$ cat config.mk
export PLATFORM = ihp-sg13g2
export DESIGN_NAME = xbar_read_return_arbiter
export DESIGN_NICKNAME = d
export VERILOG_FILES = /design/src/rtl/xbar_read_return_arbiter.sv
export SDC_FILE = /design/constraint.sdc
export NUM_CORES = 1
export LEC_CHECK = 0
export BUFFER_PORTS_ARGS = -buffer_cell sg13g2_buf_1
export CAP_MARGIN = 20
export CORE_AREA = 18 18 81 84
export DETAILED_ROUTE_END_ITERATION = 6
export DIE_AREA = 0 0 99 102
export PLACE_DENSITY_LB_ADDON = 0.12
export RECOVER_POWER = 50
export SKIP_CTS_REPAIR_TIMING = 1
export SLEW_MARGIN = 20
export SYNTH_ARGS = -nofsm -noshare
export SYNTH_HDL_FRONTEND = slang
export SYNTH_SLANG_ARGS = --single-unit
$ cat constraint.sdc
create_clock -name ACLK -period 1.4 [get_ports ACLK]
set_clock_uncertainty 0.05 [all_clocks]
set_input_delay 0.14 -clock ACLK [delete_from_list [all_inputs] [get_ports ACLK]]
set_output_delay 0.14 -clock ACLK [all_outputs]
set_load 0.005 [all_outputs]
$ cat src/rtl/xbar_read_return_arbiter.sv
// Per-master read-data return arbiter: round-robin over slaves whose front beat targets this master.
// Burst locking until RLAST is enabled by defining XBAR_RRET_BURST_LOCK_EN.
module xbar_read_return_arbiter #(
   parameter int masters            = 2,
   parameter int slaves             = 2,
   parameter int i_am_master_number = 0,
   parameter int LEN_WIDTH          = 4
) (
   input  logic                       ACLK,
   input  logic                       ARESET,
   input  logic                       slave_fifo_empty  [0:slaves-1],
   input  logic [$clog2(masters)-1:0] slave_dest_master [0:slaves-1],
   input  logic                       slave_rlast       [0:slaves-1],
   input  logic                       master_fifo_full,
   output logic [$clog2(slaves)-1:0]  grant_slave_number,
   output logic                       push_to_fifo,
   output logic                       transfer,
   output logic                       burst_active,
   output logic [LEN_WIDTH:0]         beat_count
);

   localparam int SW = $clog2(slaves);
   localparam int MW = $clog2(masters);
   localparam logic [MW-1:0]      MY_ID      = MW'(i_am_master_number);
   localparam logic [SW-1:0]      LAST_SLAVE = SW'(slaves - 1);
   localparam logic [LEN_WIDTH:0] BEAT_MAX   = {(LEN_WIDTH+1){1'b1}};
   localparam logic [LEN_WIDTH:0] BEAT_ZERO  = {(LEN_WIDTH+1){1'b0}};
   localparam logic [LEN_WIDTH:0] BEAT_ONE   = (LEN_WIDTH+1)'(1);

   localparam logic [0:0] ST_IDLE  = 1'b0;
   localparam logic [0:0] ST_BURST = 1'b1;

   logic [0:0]         state_q, state_d;
   logic [SW-1:0]      rr_q, rr_d;
   logic [SW-1:0]      lock_q, lock_d;
   logic [LEN_WIDTH:0] beat_q, beat_d;

   logic [slaves-1:0]  req_s;
   logic               rr_found_s;
   logic [SW-1:0]      rr_pick_s;
   logic               grant_rlast_s;

   function automatic logic [SW-1:0] wrap_inc(input logic [SW-1:0] s);
      if (s == LAST_SLAVE) begin
         return {SW{1'b0}};
      end else begin
         return s + 1'b1;
      end
   endfunction

   function automatic logic [LEN_WIDTH:0] sat_inc(input logic [LEN_WIDTH:0] c);
      if (c == BEAT_MAX) begin
         return c;
      end else begin
         return c + BEAT_ONE;
      end
   endfunction

   // Request vector: slave has a beat and that beat is for this master
   always_comb begin
      req_s = {slaves{1'b0}};
      for (int s = 0; s < slaves; s++) begin
         req_s[s] = ~slave_fifo_empty[s] & (slave_dest_master[s] == MY_ID);
      end
   end

   // Round-robin search starting at rr_q, wrapping at the last slave
   always_comb begin
      int            idx;
      logic [SW-1:0] cand;
      rr_found_s = 1'b0;
      rr_pick_s  = rr_q;
      for (int i = 0; i < slaves; i++) begin
         idx = int'(rr_q) + i;
         if (idx >= slaves) begin
            idx = idx - slaves;
         end else begin
            idx = idx;
         end
         cand = SW'(idx);
         if (!rr_found_s && req_s[cand]) begin
            rr_found_s = 1'b1;
            rr_pick_s  = cand;
         end else begin
            rr_found_s = rr_found_s;
         end
      end
   end

   // Grant mux: locked slave during a burst, round-robin winner otherwise
   always_comb begin
      if (state_q == ST_BURST) begin
         grant_slave_number = lock_q;
         push_to_fifo       = req_s[lock_q];
      end else begin
         grant_slave_number = rr_pick_s;
         push_to_fifo       = rr_found_s;
      end
      transfer      = push_to_fifo & ~master_fifo_full;
      grant_rlast_s = slave_rlast[grant_slave_number];
   end

   // Next-state: everything holds unless a beat actually moves
   always_comb begin
      state_d = state_q;
      rr_d    = rr_q;
      lock_d  = lock_q;
      beat_d  = beat_q;
      if (transfer) begin
         if (state_q == ST_BURST) begin
            if (grant_rlast_s) begin
               state_d = ST_IDLE;
               rr_d    = wrap_inc(lock_q);
               beat_d  = BEAT_ZERO;
            end else begin
               beat_d  = sat_inc(beat_q);
            end
         end else begin
`ifdef XBAR_RRET_BURST_LOCK_EN
            if (grant_rlast_s) begin
               rr_d    = wrap_inc(grant_slave_number);
               beat_d  = BEAT_ZERO;
            end else begin
               lock_d  = grant_slave_number;
               state_d = ST_BURST;
               beat_d  = BEAT_ONE;
            end
`else
            // No locking: every beat is treated as a complete transaction for fairness
            rr_d = wrap_inc(grant_slave_number);
            if (grant_rlast_s) begin
               beat_d = BEAT_ZERO;
            end else begin
               beat_d = sat_inc(beat_q);
            end
`endif
         end
      end else begin
         beat_d = beat_q;
      end
   end

   // State registers with asynchronous reset
   always_ff @(posedge ACLK or posedge ARESET) begin
      if (ARESET) begin
         state_q <= ST_IDLE;
         rr_q    <= {SW{1'b0}};
         lock_q  <= {SW{1'b0}};
         beat_q  <= BEAT_ZERO;
      end else begin
         state_q <= state_d;
         rr_q    <= rr_d;
         lock_q  <= lock_d;
         beat_q  <= beat_d;
      end
   end

   assign burst_active = (state_q == ST_BURST);
   assign beat_count   = beat_q;

endmodule

==> results of run 1 <==
==> stage by stage <==
stage / total power [mW] / std cells / instance area, µm²
2_1_floorplan: 0.477 / 51 / 775
3_3_place_gp: 0.556 / 68 / 896
3_5_place_dp: 0.550 / 68 / 896
4_1_cts: 0.640 / 72 / 929
5_1_grt: 0.676 / 72 / 929
6_report: 0.632 / 72 / 929
==> critical path: cells and delay by family, from the launching register on <==
kind	cells	cell delay (ns)
AND/OR/NAND/NOR	2	0.36
buffers and inverters	2	0.28
flip-flops	1	0.24
==> cells in the mapped netlist, drive strengths merged (2+ instances only) <==
cell type | number | share of area
a21oi | 7 | 0.082
dfrbpq | 7 | 0.44
a221oi | 5 | 0.094
inv | 5 | 0.035
and2 | 4 | 0.047
nand2 | 4 | 0.037
nor2 | 3 | 0.028
and3 | 2 | 0.033
o21ai | 2 | 0.023
or2 | 2 | 0.023
==> state kept, by name, summed over array words and instances, names as in the netlist <==
signal	flops
burst_active	1
rr_q	1
beat_count	5
==> logic make-up (layout without fill, tap and decap cells) <==
family | after synthesis | in the layout | share of synthesized area
and+or+nand+nor | 22 | 22 | 0.272
AOI/OAI and AO/OA | 15 | 15 | 0.215
DFF | 7 | 7 | 0.443
buffers and inverters | 6 | 27 | 0.0468
muxes | 1 | 1 | 0.0234
==> how the worst max path moves through the flow <==
stage / start / endpoint / slack [ns]
after floorplan: burst_active / beat_count[0] / 0.41
after global placement: burst_active / beat_count[2] / 0.25
after detailed placement: burst_active / beat_count[0] / 0.26
after CTS: burst_active / transfer / 0.16
after global routing: burst_active / transfer / 0.07
final: burst_active / transfer / 0.17
==> layer usage <==
metal   global-route usage  share of wire
Metal5                   0              0
Metal4                   0              0
Metal3              0.0438           0.49
Metal2              0.0668           0.51
==> power groups by stage <==
stage	registers (mW)	logic (mW)	clock network (mW)
global placement	0.405	0.150	0
floorplan	0.388	0.0882	0
finish	0.397	0.143	0.0910
CTS	0.399	0.148	0.0929
global route	0.409	0.165	0.102
detailed placement	0.402	0.149	0
==> layout make-up <==
class	instances	area [µm²]	area share
multi-input combinational	38	396	0.426
sequential	7	343	0.369
timing repair buffer	18	131	0.141
clock buffer	3	27.2	0.0293
inverter	5	27.2	0.0293
clock inverter	1	5.44	0.00586
==> run_results.csv, run 1 <==
group,metric,value,unit
routing,final_antenna_net_count,0,
clock_tree,cts_buffer_depth,2,
floorplan,start_util,0.193,
placement,dp_hpwl,1.48,mm
setup_path,cpMaxStageDelayCell,"dfrbpq_1",
floorplan,rows,17,
setup_path,arrival,1.04,ns
global_routing,grt_use_total,0.0271,
sta,hold_viol,0,
power,pwr-share-comb,0.227,
global_routing,grt_first_pass_wirelength,2.81,mm
setup_path,worst-path-max-fanout,7,
sta,setup_tns,0,ns
clock_tree,cts_made_buffers,3,
clock_tree,h-tree-depth,1,
logic_synthesis,synthCells,51,
setup_path,required,1.21,ns
finish,final_layout_size_suffix_gt1_frac,0.0417,
power,clkPwrFrac,0.144,
setup_path,rrSetupSlack,0.24,ns
setup_path,start_kind,"register",
routing,avgRoutedWirePerCell,24.8,µm
logic_synthesis,syn_nets,60,
setup_path,reg2reg_to,"beat_count[0]",
sta,slew_headroom,0.862,
setup_path,path_cells,"or4_1 -> nand2_1 -> buf_1 -> buf_1",
logic_synthesis,yosysWarnings,1,
floorplan,taps,0,
sta,fin_ws,0.170,ns
power,p_sw_frac,0.262,
sta,fin_crit,1.23,ns
power,ir_worst_vdd,3.13,mV
global_routing,grt_pass1_vias,444,
setup_path,cp_slowest_stage_delay,0.24,ns
logic_synthesis,synth-seq-cells,7,
floorplan,io_pins,18,
clock_tree,root_buffer,"buf_2",
power,p_sw,166,µW
routing,drcViolationCount,0,
finish,final_common_cell,"buf_1",
placement,gp_congestion,0.538,
job,drv_cap,0,
min_path,hold_depth,2,
clock_tree,clk_pin_slew,0.05,ns
power,powerDensity,680,mW/mm²
outcome,status,"finished, final reports clean",
min_path,hold_class,"input port to register",
placement,place_ws,0.262,ns
sta,grt_setup_unrepaired,"false",
floorplan,die_w,99,µm
logic_synthesis,synth_cell_type_count,20,
sta,fanout_violations,0,
finish,fillerInstances,294,
routing,firstDrtPassIters,4,
logic_synthesis,synth_seq_area_share,0.443,
floorplan,coreArea,0.00401,mm²
routing,wl_metal3,869,µm
routing,metal4_length,0,µm
sta,tightest_slew,0.347,ns
setup_path,cp-end-kind,"output pin",
finish,mostFrequentLayoutCells,"buf_1, a21oi_1, dfrbpq_1",
finish,syn2layout_area_growth,19.9,%
clock_tree,cts_num_sinks,7,
logic_synthesis,syn_area,775,µm²
power,p_int,466,µW
setup_path,crit_top_cell,"buf_1",
setup_path,path_class,"register to output pin",
sta,timing.final.crit_share,0.878,
routing,drt_wl_total,1.79,mm
finish,final_util,0.232,
routing,vias,432,
power,p_seq_frac,0.629,
routing,post_drt_via_cell_ratio,6.00,
floorplan,fp.dieArea,0.0101,mm²
logic_synthesis,avgSynthCellArea,15.2,µm²
sta,timing.fmax,813,MHz
routing,drtIter0Drc,17,
finish,fin_nets,82,
setup_path,r2r-start,"burst_active",
logic_synthesis,ys.flop_type,"dfrbpq_1",
global_routing,grt_remaining_overflow,0,
clock_tree,clk_latency,0.15,ns
sta,setup_violations,0,
min_path,min_from,"slave_rlast[1]",
finish,diodes,0,
sta,drv_slew,0,
setup_path,r2r_cells,3,
min_path,hold_end,"burst_active",
sta,whs,0.106,ns
clock_tree,cts_tree,"built",
routing,wl_metal2,918,µm
floorplan,die_h,102,µm
global_routing,grt_start_max_net_pins,8,
power,power_leakage,193,nW
global_routing,antenna_found_initial,0,
placement,port-buffer-count,17,
Note: power is estimated with default switching activity, not from simulation.
==> run 2: changes to the inputs <==
--- a/config.mk
+++ b/config.mk
@@ -8,9 +8,10 @@
 export BUFFER_PORTS_ARGS = -buffer_cell sg13g2_buf_1
 export CAP_MARGIN = 20
 export CORE_AREA = 18 18 81 84
+export CTS_CLUSTER_SIZE = 8
 export DETAILED_ROUTE_END_ITERATION = 6
 export DIE_AREA = 0 0 99 102
-export PLACE_DENSITY_LB_ADDON = 0.12
+export PLACE_DENSITY_LB_ADDON = 0.08
 export RECOVER_POWER = 50
 export SKIP_CTS_REPAIR_TIMING = 1
 export SLEW_MARGIN = 20
==> run 2 against run 1 <==
Against the previous run: critical path depth unchanged; routed wire length is 0.95% lower; sequential power barely moved; largest cell class unchanged; non-clock buffer count unchanged; critical endpoint unchanged.
==> run_results.csv, run 2 (synthesized netlist as in run 1, its figures left out) <==
group,metric,value,unit
routing,avgRoutedWirePerCell,24.6,µm
global_routing,grt_first_pass_wirelength,2.78,mm
clock_tree,clk_latency,0.15,ns
floorplan,coreArea,0.00401,mm²
setup_path,cp-end-kind,"output pin",
power,powerDensity,677,mW/mm²
routing,post_drt_via_cell_ratio,5.72,
outcome,status,"finished, final reports clean",
power,power_leakage,192,nW
power,ir_worst_vdd,1.74,mV
sta,hold_viol,0,
clock_tree,h-tree-depth,1,
setup_path,required,1.21,ns
finish,syn2layout_area_growth,19.9,%
placement,port-buffer-count,17,
routing,drtIter0Drc,11,
floorplan,start_util,0.193,
finish,largest_reg_flops,5,
placement,gp_congestion,0.527,
sta,fin_ws,0.191,ns
finish,final_common_cell,"buf_1",
sta,setup_tns,0,ns
power,clkPwrFrac,0.148,
sta,tightest_slew,0.347,ns
clock_tree,cts_tree,"built",
power,p_sw_frac,0.260,
routing,firstDrtPassIters,4,
global_routing,grt_use_total,0.0266,
power,p_seq_frac,0.628,
global_routing,grt_pass1_vias,448,
power,pwr-share-comb,0.224,
finish,mostFrequentLayoutCells,"buf_1, a21oi_1, dfrbpq_1",
floorplan,taps,0,
floorplan,fp.dieArea,0.0101,mm²
sta,fin_crit,1.21,ns
setup_path,path_class,"register to output pin",
power,p_int,466,µW
finish,diodes,0,
setup_path,worst-path-max-fanout,7,
clock_tree,clk_pin_slew,0.05,ns
routing,vias,412,
clock_tree,root_buffer,"buf_2",
routing,drt_wl_total,1.77,mm
sta,slew_headroom,0.862,
finish,final_layout_size_suffix_gt1_frac,0.0417,
global_routing,grt_remaining_overflow,0,
floorplan,rows,17,
power,p_sw,163,µW
sta,drv_slew,0,
clock_tree,cts_num_sinks,7,
sta,fanout_violations,0,
floorplan,die_h,102,µm
placement,place_ws,0.257,ns
routing,final_antenna_net_count,0,
global_routing,grt_start_max_net_pins,8,
job,drv_cap,0,
finish,fin_nets,82,
sta,setup_violations,0,
floorplan,die_w,99,µm
sta,grt_setup_unrepaired,"false",
sta,timing.fmax,827,MHz
global_routing,antenna_found_initial,0,
finish,fillerInstances,299,
clock_tree,cts_buffer_depth,2,
setup_path,start_kind,"register",
floorplan,io_pins,18,
setup_path,arrival,1.02,ns
sta,timing.final.crit_share,0.864,
placement,dp_hpwl,1.43,mm
routing,drcViolationCount,0,
clock_tree,cts_made_buffers,3,
min_path,hold_class,"input port to register",
## run 2: worst paths after layout
path | startpoint | slack [ns] | endpoint | depth (start not counted)
max reg2reg | burst_active | 0.25 | beat_count[3] | 3
min | slave_rlast[1] | 0.11 | burst_active | 2
max | burst_active | 0.19 | transfer | 4
min in group asynchronous | ARESET | 0.32 | burst_active | 2
max in group asynchronous | ARESET | 0.95 | beat_count[4] | 2
min reg2reg | rr_q | 0.29 | rr_q | 1
## run 2: worst max-delay path: stages (launching register included)
cell and delay, ns:
dfrbpq_1 0.24, or4_1 0.24, nand2_1 0.12, buf_1 0.17, buf_1 0.11
## run 2: layout make-up
type                       instances  area [µm²]  share of cell area
timing repair buffer              18         131               0.141
inverter                           5        27.2              0.0293
clock buffer                       3        27.2              0.0293
sequential                         7         343               0.369
multi-input combinational         38         396               0.426
clock inverter                     1        5.44             0.00586
## run 2: power by group through the flow
stage | Clock, mW | Combinational, mW | Sequential [mW]
2_1_floorplan | 0 | 0.0882 | 0.388
3_3_place_gp | 0 | 0.150 | 0.402
3_5_place_dp | 0 | 0.145 | 0.401
4_1_cts | 0.0983 | 0.146 | 0.396
5_1_grt | 0.106 | 0.164 | 0.402
6_report | 0.0931 | 0.141 | 0.395
## run 2: stage by stage
stage               total power [mW]  utilization  std cells  hold slack, ns  cell area (µm²)
finish                         0.629        0.232         72           0.112              929
global route                   0.672        0.232         72           0.123              929
CTS                            0.641        0.232         72           0.102              929
detailed placement             0.546        0.224         68           0.260              896
global placement               0.552        0.224         68           0.263              896
floorplan                      0.477            -         51           0.162              775
## run 2: metal layers
metal	vias to the layer above	routed length, µm	global-route usage
Metal1	235	-	-
Metal2	175	885	0.0606
Metal3	2	877	0.0468
Metal4	0	7	0
Metal5	-	0	0
